[config.mk]
export PLATFORM = asap7
export DESIGN_NAME = ras_stack_flat
export DESIGN_NICKNAME = d
export VERILOG_FILES = /design/src/rtl/ras_stack_if.sv /design/src/rtl/ras_stack.sv /design/src/flat_wrapper.sv
export SDC_FILE = /design/constraint.sdc
export NUM_CORES = 1
export LEC_CHECK = 0
export CAP_MARGIN = 40
export CORE_ASPECT_RATIO = 0.6
export CORE_UTILIZATION = 39
export CORNER = BC
export DETAILED_ROUTE_END_ITERATION = 8
export DONT_BUFFER_PORTS = 1
export SLEW_MARGIN = 15
export SYNTH_ARGS = -nofsm -noshare
export SYNTH_HDL_FRONTEND = slang
export SYNTH_SLANG_ARGS = --single-unit
[constraint.sdc]
# times in ps, capacitances in fF
create_clock -name clk -period 260 [get_ports clk]
set_input_delay 13 -clock clk [delete_from_list [all_inputs] [get_ports clk]]
set_output_delay 13 -clock clk [all_outputs]
set_load 2 [all_outputs]
[src/rtl/ras_stack_if.sv]
// Bundles the call/return command and status signals of the return-address stack.
// Checkpoint signals exist only when RAS_CHECKPOINT_EN is defined.
interface ras_stack_if #(
   parameter int ADDR_WIDTH = 32,
   parameter int DEPTH      = 8
);
   localparam int CNT_WIDTH = $clog2(DEPTH + 1);

   logic                  flush_i;
   logic                  push_i;
   logic [ADDR_WIDTH-1:0] push_addr_i;
   logic                  pop_i;
   logic [ADDR_WIDTH-1:0] top_o;
   logic                  valid_o;
   logic [CNT_WIDTH-1:0]  count_o;
   logic                  overflow_o;
   logic                  underflow_o;
`ifdef RAS_CHECKPOINT_EN
   logic                  ckpt_i;
   logic                  restore_i;
`endif

   // Commands are single-cycle strobes sampled on every rising edge; the stack
   // is always ready, so there is no back-pressure and no ready signal.
   modport master (
`ifdef RAS_CHECKPOINT_EN
      output ckpt_i,
      output restore_i,
`endif
      output flush_i,
      output push_i,
      output push_addr_i,
      output pop_i,
      input  top_o,
      input  valid_o,
      input  count_o,
      input  overflow_o,
      input  underflow_o
   );

   modport slave (
`ifdef RAS_CHECKPOINT_EN
      input  ckpt_i,
      input  restore_i,
`endif
      input  flush_i,
      input  push_i,
      input  push_addr_i,
      input  pop_i,
      output top_o,
      output valid_o,
      output count_o,
      output overflow_o,
      output underflow_o
   );
endinterface

[src/rtl/ras_stack.sv]
// Circular return-address stack for the ID-stage call/return predictor.
// Optional speculative checkpoint/restore of {ptr,count} is enabled by RAS_CHECKPOINT_EN.
module ras_stack #(
   parameter int ADDR_WIDTH = 32,
   parameter int DEPTH      = 8,
   parameter int PTR_WIDTH  = $clog2(DEPTH)
) (
   input logic       clk,
   input logic       rst,
   ras_stack_if.slave bus
);
   localparam int CNT_WIDTH = $clog2(DEPTH + 1);
   localparam logic [PTR_WIDTH-1:0] PTR_ONE  = PTR_WIDTH'(1);
   localparam logic [CNT_WIDTH-1:0] CNT_ONE  = CNT_WIDTH'(1);
   localparam logic [CNT_WIDTH-1:0] CNT_FULL = CNT_WIDTH'(DEPTH);

   logic [ADDR_WIDTH-1:0] mem [DEPTH];

   logic [PTR_WIDTH-1:0]  ptr_q;
   logic [PTR_WIDTH-1:0]  ptr_d;
   logic [CNT_WIDTH-1:0]  count_q;
   logic [CNT_WIDTH-1:0]  count_d;
   logic                  overflow_q;
   logic                  overflow_d;
   logic                  underflow_q;
   logic                  underflow_d;

   logic                  wr_en;
   logic [PTR_WIDTH-1:0]  wr_idx;
   logic [PTR_WIDTH-1:0]  top_idx;
   logic                  empty;
   logic                  full;

`ifdef RAS_CHECKPOINT_EN
   logic [PTR_WIDTH-1:0]  shadow_ptr_q;
   logic [CNT_WIDTH-1:0]  shadow_cnt_q;
`endif

   assign empty   = (count_q == '0);
   assign full    = (count_q == CNT_FULL);
   // DEPTH is a power of two, so plain pointer arithmetic wraps modulo DEPTH.
   assign top_idx = ptr_q - PTR_ONE;

   always_comb begin
      ptr_d       = ptr_q;
      count_d     = count_q;
      overflow_d  = 1'b0;
      underflow_d = 1'b0;
      wr_en       = 1'b0;
      wr_idx      = ptr_q;

      if (bus.flush_i) begin
         ptr_d   = '0;
         count_d = '0;
      end
`ifdef RAS_CHECKPOINT_EN
      else if (bus.restore_i) begin
         ptr_d   = shadow_ptr_q;
         count_d = shadow_cnt_q;
      end
`endif
      else if (bus.push_i && bus.pop_i) begin
         wr_en = 1'b1;
         if (empty) begin
            ptr_d       = ptr_q + PTR_ONE;
            count_d     = count_q + CNT_ONE;
            underflow_d = 1'b1;
         end else begin
            // Return immediately followed by a call: overwrite the top in place.
            wr_idx = top_idx;
         end
      end
      else if (bus.push_i) begin
         wr_en = 1'b1;
         ptr_d = ptr_q + PTR_ONE;
         if (full) begin
            overflow_d = 1'b1;
         end else begin
            count_d = count_q + CNT_ONE;
         end
      end
      else if (bus.pop_i) begin
         if (empty) begin
            underflow_d = 1'b1;
         end else begin
            ptr_d   = top_idx;
            count_d = count_q - CNT_ONE;
         end
      end
   end

   always_ff @(posedge clk or negedge rst) begin
      if (!rst) begin
         ptr_q       <= '0;
         count_q     <= '0;
         overflow_q  <= 1'b0;
         underflow_q <= 1'b0;
      end else begin
         ptr_q       <= ptr_d;
         count_q     <= count_d;
         overflow_q  <= overflow_d;
         underflow_q <= underflow_d;
      end
   end

   // Storage needs no reset: empty entries are masked on top_o by count.
   always_ff @(posedge clk) begin
      if (wr_en) begin
         mem[wr_idx] <= bus.push_addr_i;
      end
   end

`ifdef RAS_CHECKPOINT_EN
   // Snapshot takes the post-update pointer so a call in the checkpoint cycle is kept.
   always_ff @(posedge clk or negedge rst) begin
      if (!rst) begin
         shadow_ptr_q <= '0;
         shadow_cnt_q <= '0;
      end else if (bus.ckpt_i) begin
         shadow_ptr_q <= ptr_d;
         shadow_cnt_q <= count_d;
      end
   end
`endif

   assign bus.top_o       = empty ? '0 : mem[top_idx];
   assign bus.valid_o     = !empty;
   assign bus.count_o     = count_q;
   assign bus.overflow_o  = overflow_q;
   assign bus.underflow_o = underflow_q;

endmodule
[src/flat_wrapper.sv]
// flat-port wrapper written by rule: the top's interface ports become plain ports
module ras_stack_flat 
#(
   parameter int ADDR_WIDTH = 32,
   parameter int DEPTH      = 8,
   parameter int PTR_WIDTH  = $clog2(DEPTH)
)
  (clk, rst, bus_flush_i, bus_push_i, bus_push_addr_i, bus_pop_i, bus_top_o, bus_valid_o, bus_count_o, bus_overflow_o, bus_underflow_o);
  ras_stack_if #(.ADDR_WIDTH(ADDR_WIDTH), .DEPTH(DEPTH)) bus_i ();
  input logic clk;
  input logic rst;
  input wire logic [$bits(bus_i.flush_i)-1:0] bus_flush_i;
  input wire logic [$bits(bus_i.push_i)-1:0] bus_push_i;
  input wire logic [$bits(bus_i.push_addr_i)-1:0] bus_push_addr_i;
  input wire logic [$bits(bus_i.pop_i)-1:0] bus_pop_i;
  output wire logic [$bits(bus_i.top_o)-1:0] bus_top_o;
  output wire logic [$bits(bus_i.valid_o)-1:0] bus_valid_o;
  output wire logic [$bits(bus_i.count_o)-1:0] bus_count_o;
  output wire logic [$bits(bus_i.overflow_o)-1:0] bus_overflow_o;
  output wire logic [$bits(bus_i.underflow_o)-1:0] bus_underflow_o;
  assign bus_i.flush_i = bus_flush_i;
  assign bus_i.push_i = bus_push_i;
  assign bus_i.push_addr_i = bus_push_addr_i;
  assign bus_i.pop_i = bus_pop_i;
  assign bus_top_o = bus_i.top_o;
  assign bus_valid_o = bus_i.valid_o;
  assign bus_count_o = bus_i.count_o;
  assign bus_overflow_o = bus_i.overflow_o;
  assign bus_underflow_o = bus_i.underflow_o;
  ras_stack #(.ADDR_WIDTH(ADDR_WIDTH), .DEPTH(DEPTH), .PTR_WIDTH(PTR_WIDTH)) u_core (.clk(clk), .rst(rst), .bus(bus_i));
endmodule
# After elaboration in Yosys (flattened, before gate mapping)
# Memories as Yosys holds them, arrays and structs flattened.
# Index checks and enable logic that the tools add are counted.
# word_totals
register_bits	9
ramBits	256
word_cells	49
mem_count	1
# op_classes
n_addsub	4
n_eq_ne	4
mux	30
n_reduce_logical	6
# memory_table
name	depth	word_bits	read_ports	rd_ports_with_merged_regs	wr	line_no	text
u_core.mem	8	32	1	0	1	ras_stack.sv:17	logic [ADDR_WIDTH-1:0] mem [DEPTH];
# op_table
cell	count
$mux W32	1
$mux W4	7
$mux W3	8
$mux W1	14
$ne A4 B4 Y1 const B	2
$add A4 B1 Y4 const B	1
$eq A4 B4 Y1 const B	1
$logic_not A4 Y1	1
$reduce_and A4 Y1	1
$reduce_bool A4 Y1	1
$sub A4 B1 Y4 const B	1
$add A3 B1 Y3 const B	1
$ne A3 B2 Y1 const B	1
$sub A3 B1 Y3 const B	1
$reduce_and A2 Y1	1
$logic_and A1 B1 Y1	1
$logic_not A1 Y1	1

# Logic depth before layout (Yosys ltp)
# Gate-level depths: netlist (run 1).
# depth
depth_word	6
depth_mapped	11
mapped_depth_nobuf	5

# Worst setup path after synthesis (run 1)
# OpenSTA, ideal clock, no wires.
# synth_timing
path_kind	register -> register
start	register u_core.count_q[2], in the netlist u_core.bus.count_o[2]
end	memory u_core.mem[2][23]
arrival_time_ps	239.5
path_slack_ps	5.5
path_stages_with_launch	10
n_path_buf	4
synth_period_minus_slack_ps	254.5
path_cell_list	DFFASRHQNx1 -> AND4x1 -> BUFx6f -> OR5x1 -> BUFx6f -> NAND3x1 -> BUFx6f -> BUFx6f -> AO211x2 -> OA21x2
# synth_between
elab_chain_cells	4
# synth_rtl
item	line_no	text
start: declaration	ras_stack.sv:21	logic [CNT_WIDTH-1:0] count_q;
start signal: assignment	ras_stack.sv:100	count_q <= count_d;
$logic_not A4 Y1	ras_stack.sv:39	assign empty = (count_q == '0);
$mux W3	n/a	
$mux W3	ras_stack.sv:62	else if (bus.push_i && bus.pop_i) begin
$mux W3	ras_stack.sv:52	if (bus.flush_i) begin
end: declaration	ras_stack.sv:17	
# No other way between the ends.

# Worst setup path in the final report (run 1)
# layout_timing
start	register u_core.ptr_q[2]
end	output bus_top_o[19]
# layout_between
elab_chain_cells	3
# layout_rtl
item	line_no	text
start: declaration	ras_stack.sv:19	logic [PTR_WIDTH-1:0] ptr_q;
start signal: assignment	ras_stack.sv:99	ptr_q <= ptr_d;
$sub A3 B1 Y3	ras_stack.sv:42	assign top_idx = ptr_q - PTR_ONE;
$mem_v2 Z8 W32	n/a	
$mux W32	ras_stack.sv:126	assign bus.top_o = empty ? '0 : mem[top_idx];
end: declaration	flat_wrapper.sv:16	output wire logic [$bits(bus_i.top_o)-1:0] bus_top_o;
# No other way between the ends.

==> out/summary.txt, run 1 <==
Critical path arrival: 255 ps
Final net count: 1731
Power Total: 9.58 mW
Slew Limit Fails: 0
Clk Latency, worst-skew pair: 65 ps
WL per Instance: 3.16 um
Clock Skew: 5.52 ps
Drt pass-1 iters: 4
Area grow syn2layout: 11.6%
Cell Int Power: 5.99 mW
Relative slew slack: 0.558
Hold_ws: 5.58 ps
Placed insts: 1614
Top post-synthesis cells by area: DFFHQNx1, AO211x2, OA21x2
Final Util: 0.442
CP endpoint kind: output port
Adder-cell area share of the yosys netlist: 0
Final Cell Area: 236 um2
CP Class: flip-flop to output port
Share of cells above drive strength 1: 0.437
Clock Sinks: 265
Minimum clock period after layout: 268 ps
Seq pwr share: 0.349
Power share of the clock group: 0.124
Drt first-iter violations: 360
Post-synth top area share: 0.352
Worst Tran Pin Value: 141 ps
First-pass GRT wire length: 8370 um
Core ar.: 535 um2
Gp weighted congestion: 0.561
Vias in the first global route: 13500
Startpoint class of the critical path: flip-flop
Fmax: 3730 MHz
TritonCTS clock tree: done
Antenna fix cells: 0
Fillers: 2514
Via density: 8.47
Failing checks: negative setup slack
Outcome: finished, violations left
Unrepaired setup endpoints after global routing: true
Vias: 15800
Synthesized-area fraction occupied by xor and xnor cells: 0.00688
Critical-path maximum fanout: 50
Complex-gate fraction of the synthesized area: 0.386
Clock transition at path regs: 16 ps
Post-DP HPWL: 3290 um
Worst setup margin: -8.08 ps
Unique cell type count in the Yosys netlist: 39
Total track usage: 0.104
Largest family of logic cells by synthesized area: compound AO/OA/AOI/OAI gates
YS warnings: 1
Mapped Area: 212 um2
Die Area: 643 um2
Combinational Power Share: 0.526
Pwr dens: 40500 nW/um2
Pin count of the biggest net entering global routing: 51
VDD IR max: 12100 uV
P_leak: 145 nW
Fin. Hold Viols: 0
Height of the chip: 20.1 um
Die X: 32.1 um
Port bufs: 0
CTS Buf Count: 14
Final setup vio count: 42
H-tree levels: 1
Non-filler instance count after layout: 1867
Ys flop type: DFFHQNx1
Clock Path Buffers: 3
Flops & latches, synth: 265
Post-route ant nets: 0
Mapped Cells: 1550
# DRC: 0
Max cap viols: 0
Sequential fraction of the synthesis area: 0.368
Ys async rst share: 0.0340
Syn Area/Cell: 0.137 um2
Post-synthesis simple-gate area fraction: 0.104
# rows: 66
Hold Path Class: primary input to flip-flop
Root Buffer Master: BUFx8
Switching Share: 0.375
Total wire length: 5910 um
Fin crit share: 1.03
Yosys top cell by area: DFFHQNx1
Placed cell areas: 208 um2
NetSw: 3.60 mW
Initial core utilization: 0.396
CP required: 247 ps
Global route total overflow: 0
Ports: 76
[cells by family after synthesis]
logic type	after synthesis
AO/OA/AOI/OAI	608
XOR/XNOR	9
buffers and inverters	440
flip-flops	265
other	1
AND/OR/NAND/NOR	227
[per-layer routing]
| layer | track usage | share of wire | wire length [um] | vias to the layer above |
|---|---|---|---|---|
| M1 | - | - | - | 5697 |
| M2 | 0.284 | 0.42 | 2510 | 8836 |
| M3 | 0.185 | 0.42 | 2510 | 1180 |
| M4 | 0.0287 | 0.13 | 779 | 106 |
| M5 | 0.0138 | 0.019 | 115 | 0 |
| M6 | 0 | 0 | 0 | 0 |
| M7 | 0 | 0 | 0 | - |
[power groups by stage]
stage,clock network [mW],registers (mW),logic [mW]
finish,1.19,3.35,5.04
global placement,0,3.39,4.47
CTS,1.19,3.35,4.83
floorplan,0,3.35,4.03
detailed placement,0,3.40,4.49
global route,1.23,3.38,5.23
[worst max-delay path, stage by stage, from the launching register on]
cell	delay (ps)
DFFASRHQNx1	52
BUFx10	24
BUFx3	20
BUFx6f	23
AOI21x1	27
[cells in the final DEF, fill, tap and decap left out, drive strengths merged, types with 3 or more instances in the layout]
cell	Yosys	layout
NOR2	17	17
AO221	26	26
DFFASRHQN	9	9
OR3	8	8
AOI21	40	40
TIEHI	1	9
AO22	28	28
OAI21	16	16
OA211	17	17
OA222	22	22
AND2	35	35
BUF	185	323
OR4	64	64
DFFHQN	256	256
AND3	10	10
AO211	128	128
XNOR2	8	8
INV	255	257
NAND2	18	18
NAND3	3	3
OA21	184	186
AND4	66	66
AO21	140	140
[cell type report]
type	count	area (um2)	area share
multi-input combinational	846	106	0.450
sequential	265	78.1	0.330
timing repair buffer	302	29.2	0.123
inverter	255	11.2	0.0475
clock buffer	21	5.74	0.0243
tap	166	4.84	0.0205
clock inverter	2	0.423	0.00179
tie	9	0.394	0.00167
timing repair inverter	1	0.0583	0.000247
[path summary, 6_finish.rpt]
| path | end | slack, ps | cells past startpoint | from |
|---|---|---|---|---|
| max in group asynchronous | u_core.bus.count_o[0] | 211 | 8 | rst |
| worst max-delay path | bus_top_o[19] | -8 | 4 | u_core.ptr_q[2] |
| min in group asynchronous | u_core.ptr_q[2] | 12 | 7 | rst |
| worst max register to register | u_core.mem[4][4] | -7 | 9 | u_core.ptr_q[0] |
| worst min register to register | u_core.mem[2][3] | 35 | 1 | u_core.mem[2][3] |
| worst min-delay path | u_core.mem[4][10] | 6 | 5 | bus_push_addr_i[10] |
[flip-flops by register name, summed over array words and instances (netlist names)]
signal,count
u_core.bus.overflow_o,1
u_core.mem,256
u_core.ptr_q,3
u_core.bus.underflow_o,1
u_core.bus.count_o,4
[through the flow]
stage | setup slack (ps) | setup TNS, ps
after detailed placement | 16.1 | 0
after global placement | 18.4 | 0
final | -8.08 | -164
after CTS | -9.68 | -200
after floorplan | 5.46 | 0
after global routing | -15.2 | -482
[cells in the mapped netlist, drive strengths merged (2+ instances only)]
master       n
AND2        35
AND3        10
AND4        66
AND5         2
AO21       140
AO211      128
AO22        28
AO221       26
AO32         2
AOI21       40
BUF        185
DFFASRHQN    9
DFFHQN     256
INV        255
NAND2       18
NAND3        3
NOR2        17
OA21       184
OA211       17
OA22         2
OA222       22
OAI21       16
OR2          2
OR3          8
OR4         64
OR5          2
XNOR2        8
[repair_timing]
item	4_1_cts	5_1_grt
hold buffers	168	0
endpoints found under the setup margin	32	187
pin swaps	18	16
resized for setup	57	49
hold endpoints to repair	274	0
setup buffers	16	30
gates cloned	7	9
No activity file was read; power rests on OpenSTA's default activity.
==> run 2: changes to the inputs <==
--- a/config.mk
+++ b/config.mk
@@ -7,10 +7,11 @@
 export LEC_CHECK = 0
 export CAP_MARGIN = 40
 export CORE_ASPECT_RATIO = 0.6
-export CORE_UTILIZATION = 39
+export CORE_UTILIZATION = 55
 export CORNER = BC
 export DETAILED_ROUTE_END_ITERATION = 8
 export DONT_BUFFER_PORTS = 1
+export PLACE_DENSITY = 0.76
 export SLEW_MARGIN = 15
 export SYNTH_ARGS = -nofsm -noshare
 export SYNTH_HDL_FRONTEND = slang
==> out/summary.txt, run 2 (synthesis gave the netlist of run 1 again) <==
TritonCTS clock tree: done
# rows: 56 (-15%)
Port bufs: 0 (unchanged)
VDD IR max: 11500 uV (-4.8%)
DR top layer: M6
First-pass GRT wire length: 7780 um (-7.1%)
Root Buffer Master: BUFx8
Total track usage: 0.131 (+0.0263)
CP required: 316 ps (+69 ps)
Minimum clock period after layout: 271 ps (+2.99 ps)
Core ar.: 382 um2 (-29%)
Register with the most flip-flops: u_core.mem
Startpoint class of the critical path: flip-flop
H-tree levels: 1 (unchanged)
CTS Buf Count: 14 (unchanged)
Clock Skew: 6.49 ps (+0.971 ps)
Hold_ws: 1.33 ps (-4.25 ps)
Relative slew slack: 0.685 (+0.127)
Ports: 76 (unchanged)
Vias: 15700 (-0.53%)
Worst R2R Path Depth: 9 (unchanged)
Commonest cells after routing, fill and taps aside: DFFHQNx1, INVx1, OA21x2
P_leak: 143 nW (-1.2%)
Drt first-iter violations: 435 (+21%)
Final net count: 1720 (-0.64%)
Fin. Hold Viols: 0 (unchanged)
Slew Limit Fails: 0 (unchanged)
Global route total overflow: 0 (unchanged)
Drt pass-1 iters: 4 (unchanged)
Height of the chip: 17.2 um (-14%)
Max cap viols: 0 (unchanged)
Via density: 8.60 (+1.5%)
Clock Path Buffers: 3 (unchanged)
Clock transition at path regs: 19 ps (+3 ps)
Max FFs per register: 256 (unchanged)
Post-DP HPWL: 2930 um (-11%)
Worst R2R Start: u_core.ptr_q[0]
Fmax: 3690 MHz (-1.1%)
Place WS: 7.82 ps (-8.32 ps)
Clock Sinks: 265 (unchanged)
Total wire length: 5370 um (-9.2%)
Setup TNS: -601 ps (-437 ps)
RR Endpoint: u_core.mem[0][18]
Final Cell Area: 234 um2 (-0.96%)
Worst setup margin: -11.1 ps (-2.99 ps)
Gp weighted congestion: 0.566 (+0.89%)
CP Class: flip-flop to flip-flop
Commonest non-fill, non-tap cell in the layout: DFFHQNx1
WL per Instance: 2.93 um (-7.3%)
Placed cell areas: 207 um2 (-0.66%)
Worst Tran Pin Value: 101 ps (-40.6 ps)
Area grow syn2layout: 10.5%
Initial core utilization: 0.554 (+0.158)
Antenna fix cells: 0 (unchanged)
Final Util: 0.613 (+0.171)
Outcome: finished, violations left
Unrepaired setup endpoints after global routing: true
Fin crit share: 1.04 (+0.0115)
Fillers: 1775 (-29%)
WL M3: 2360 um (-5.7%)
M2 Wirelength: 1990 um (-21%)
Critical-path maximum fanout: 32 (-36%)
Share of cells above drive strength 1: 0.434 (-0.00341)
Die Area: 470 um2 (-27%)
R2r setup slk: -11 ps (-4 ps)
Clk Latency, worst-skew pair: 65 ps (about the same)
Hold Path Class: primary input to async pin
Critical path arrival: 328 ps (+72 ps)
Die X: 27.3 um (-15%)
Final setup vio count: 131 (+210%)
Pin count of the biggest net entering global routing: 44 (-14%)
CP endpoint kind: flip-flop
Failing checks: negative setup slack
# DRC: 0 (unchanged)
Post-route ant nets: 0 (unchanged)
Routed M4 length: 921 um (+18%)
Vias in the first global route: 13600 (+0.52%)
Pwr dens: 40500 nW/um2 (about the same)
==> run 2: cell count changes in the layout (fill, tap and decap cells not counted), sizes merged <==
| cell | before | now |
|---|---|---|
| AND2 | 35 | 37 |
| BUF | 323 | 312 |
| OA21 | 186 | 184 |
| CKINVDC | 1 | 0 |
==> run 2: timing repair <==
action / in CTS / in global routing
setup endpoints to repair: 32 / 120
pin swaps: 2 / 27
gates cloned: 10 / 6
hold endpoints to repair: 274 / 0
gates resized for setup: 51 / 68
setup buffers: 11 / 18
hold buffers: 177 / 0
==> run 2: through the flow <==
| step | cells | power, mW |
|---|---|---|
| after floorplan | 1558 | 7.39 |
| after global placement | 1587 | 7.72 |
| after detailed placement | 1587 | 7.75 |
| after CTS | 1807 | 9.23 |
| after global routing | 1830 | 9.72 |
| final | 1830 | 9.49 |
==> run 2: routing by layer <==
layer / GRT usage / up-vias
M2: 0.345 / 8537
M6: 0 / 0
M1: - / 5671
M4: 0.0429 / 111
M7: 0 / -
M5: 0.0147 / 2
M3: 0.240 / 1414
==> run 2: layout make-up <==
type                    count  area, um2  area share
repair buffers            291       27.7       0.118
tie cells                   9      0.394     0.00168
repair inverters            1     0.0583    0.000249
clock buffers              21       5.67      0.0242
flip-flops and latches    265       78.1       0.333
multi-input cells         846        107       0.456
well taps                 141       4.11      0.0176
inverters                 255       11.3      0.0481
clock inverters             1     0.0729    0.000311
==> run 2: power by group <==
group	switching [mW]	total, mW	internal, mW
Combinational	2.58	4.98	2.40
Clock	0.547	1.16	0.610
Sequential	0.420	3.35	2.93
Total	3.55	9.49	5.94
==> run 2: how the worst max path moves through the flow <==
stage	cells past startpoint	start	slack, ps	to
after floorplan	9	u_core.bus.count_o[2]	5	u_core.mem[2][23]
after global placement	7	u_core.bus.count_o[0]	9	u_core.mem[2][5]
after detailed placement	7	u_core.bus.count_o[2]	8	u_core.mem[2][9]
after CTS	7	u_core.ptr_q[1]	-4	bus_top_o[29]
after global routing	6	u_core.ptr_q[0]	-12	bus_top_o[23]
final	9	u_core.ptr_q[0]	-11	u_core.mem[0][18]
==> run 2: critical path: stages, from the launching register on <==
cell and delay, ps:
DFFASRHQNx1 52, INVx2 14, BUFx3 19, OR5x1 30, BUFx6f 18, XNOR2x2 26, BUFx10 20, AND4x1 29
BUFx2 14, AO21x1 10
==> run 3: changes to the inputs <==
--- a/config.mk
+++ b/config.mk
@@ -12,6 +12,7 @@
 export DETAILED_ROUTE_END_ITERATION = 8
 export DONT_BUFFER_PORTS = 1
 export PLACE_DENSITY = 0.76
+export REMOVE_ABC_BUFFERS = 1
 export SLEW_MARGIN = 15
 export SYNTH_ARGS = -nofsm -noshare
 export SYNTH_HDL_FRONTEND = slang
==> out/summary.txt, run 3 (synthesis gave the netlist of run 1 again) <==
Outcome: finished, violations left
Failing checks: negative setup slack
Clk Latency, worst-skew pair: 65 ps (about the same)
Place WS: 12.1 ps (+4.32 ps)
Slowest cell on crit path: DFFASRHQNx1
Core ar.: 382 um2 (unchanged)
Ports: 76 (unchanged)
Final setup vio count: 23 (-82%)
Port bufs: 0 (unchanged)
VDD IR max: 12300 uV (+6.5%)
Total wire length: 5250 um (-2.2%)
Share of cells above drive strength 1: 0.441 (+0.00735)
CTS Buf Count: 14 (unchanged)
Relative slew slack: 0.527 (-0.158)
Hold Path Class: primary input to flip-flop
Combinational Power Share: 0.523 (-0.002)
Seq pwr share: 0.353 (about the same)
Commonest cells after routing, fill and taps aside: DFFHQNx1, INVx1, BUFx2
Post-route ant nets: 0 (unchanged)
Hold depth: 4
Cell Int Power: 5.95 mW (+0.22%)
Switching Share: 0.375 (+0.000477)
Die X: 27.3 um (unchanged)
# rows: 56 (unchanged)
Pwr dens: 40500 nW/um2 (about the same)
Clock Skew: 5.86 ps (-0.636 ps)
CP required: 247 ps (-69 ps)
Fin crit share: 1.02 (-0.0259)
# DRC: 0 (unchanged)
Final Util: 0.615 (+0.00225)
Commonest non-fill, non-tap cell in the layout: DFFHQNx1
Pin count of the biggest net entering global routing: 65 (+48%)
CP endpoint kind: output port
Minimum clock period after layout: 264 ps (-6.74 ps)
Slew Limit Fails: 0 (unchanged)
Fin. Hold Viols: 0 (unchanged)
CP Class: flip-flop to output port
First-pass GRT wire length: 7740 um (-0.57%)
Drt first-iter violations: 298 (-31%)
Worst Tran Pin Value: 151 ps (+50.6 ps)
Final net count: 1742 (+1.3%)
HP Start: bus_push_addr_i[13]
Total track usage: 0.129 (-0.00166)
Global-route M3 utilization: 0.246 (+0.00583)
Non-filler instance count after layout: 1854 (+1.3%)
Worst Path Buf+Inv: 3 (-2)
Power Total: 9.52 mW (+0.30%)
Hold_ws: 0.310 ps (-1.02 ps)
Worst R2R Start: u_core.ptr_q[0]
Fmax: 3780 MHz (+2.6%)
Hold Path End: u_core.mem[4][13]
Clock Sinks: 265 (unchanged)
Setup TNS: -40.8 ps (+560 ps)
M4 usage: 0.0335 (-0.00945)
Register with the most flip-flops: u_core.mem
Die Area: 470 um2 (unchanged)
Clock transition at path regs: 17 ps (-2 ps)
Drt pass-1 iters: 4 (unchanged)
Worst R2R Path Depth: 9 (unchanged)
Height of the chip: 17.2 um (unchanged)
Max cap viols: 0 (unchanged)
Post-DP HPWL: 2980 um (+1.9%)
WL per Instance: 2.83 um (-3.4%)
Critical path arrival: 251 ps (-76 ps)
Unrepaired setup endpoints after global routing: true
P_leak: 142 nW (-1.1%)
NetSw: 3.57 mW (+0.43%)
Gr busiest metal: M2
Placed cell areas: 208 um2 (+0.39%)
Vias: 15900 (+0.90%)
Initial core utilization: 0.554 (unchanged)
Delay-heaviest family, CP: compound AO/OA/AOI/OAI gates
Gp weighted congestion: 0.565 (-0.11%)
Area grow syn2layout: 10.9%
RR Endpoint: u_core.mem[6][2]
Antenna fix cells: 0 (unchanged)
Worst setup margin: -4.32 ps (+6.74 ps)
CP max stage delay: 51 ps (about the same)
Max FFs per register: 256 (unchanged)
Global route total overflow: 0 (unchanged)
Vias in the first global route: 13800 (+1.9%)
M2 Track Usage GR: 0.338 (-0.00664)
Startpoint class of the critical path: flip-flop
Clock Path Buffers: 3 (unchanged)
Power share of the clock group: 0.124 (+0.002)
Via density: 8.56 (-0.40%)
Placed insts: 1589 (+0.13%)
Root Buffer Master: BUFx8
WP depth: 7 (-2)
Crit-path cells: BUFx3, INVx4, NAND2x2, BUFx6f, OA222x2, AO221x1, AOI21x1
Critical-path maximum fanout: 10 (-69%)
H-tree levels: 1 (unchanged)
Final Cell Area: 235 um2 (+0.37%)
TritonCTS clock tree: done
R2r setup slk: 5 ps (+16 ps)
run 3: layout make-up:
| cell class | instances | area, um2 |
|---|---|---|
| Clock buffer | 20 | 5.51 |
| Clock inverter | 4 | 0.846 |
| Fill cell | 1815 | 147 |
| Inverter | 255 | 11.2 |
| Multi-Input combinational cell | 846 | 107 |
| Sequential cell | 265 | 78.1 |
| Tap cell | 141 | 4.11 |
| Tie cell | 9 | 0.394 |
| Timing Repair Buffer | 314 | 28.1 |
run 3: worst max path at each step:
stage	startpoint	to	slack, ps
5_1_grt	u_core.ptr_q[1]	bus_top_o[19]	-9
6_report	u_core.ptr_q[1]	bus_top_o[26]	-4
3_3_place_gp	u_core.bus.count_o[0]	u_core.mem[6][10]	14
3_5_place_dp	u_core.bus.count_o[3]	u_core.mem[6][25]	12
4_1_cts	u_core.ptr_q[0]	bus_top_o[26]	0.2
2_1_floorplan	u_core.ptr_q[2]	u_core.mem[2][10]	-685
run 3: what timing repair did:
item / CTS / global route
gates cloned: 3 / 5
pin swaps: 3 / 19
setup endpoints to repair: 32 / 47
hold endpoints to repair: 274 / 0
resized for setup: 45 / 21
setup buffers: 8 / 17
hold buffers: 208 / 0
run 3: power groups by stage:
| stage | Clock (mW) | Combinational [mW] | Sequential, mW |
|---|---|---|---|
| after floorplan | 0 | 3.44 | 3.53 |
| after global placement | 0 | 4.39 | 3.39 |
| after detailed placement | 0 | 4.43 | 3.40 |
| after CTS | 1.17 | 4.79 | 3.35 |
| after global routing | 1.21 | 5.15 | 3.39 |
| final | 1.18 | 4.98 | 3.36 |
run 3: per-layer routing:
| metal | share of wire | wire length [um] | vias to the layer above |
|---|---|---|---|
| M1 | - | - | 5716 |
| M2 | 0.37 | 1960 | 8664 |
| M3 | 0.45 | 2380 | 1389 |
| M4 | 0.16 | 827 | 108 |
| M5 | 0.016 | 85 | 0 |
| M6 | 0 | 0 | 0 |
| M7 | 0 | 0 | - |
run 3: worst reg2reg max path: cells and delay by family (launching register included):
kind            cells  stage delay (ps)
buf+inv             5               98
simple gates        1               31
flops               1               53
compound gates      3               73
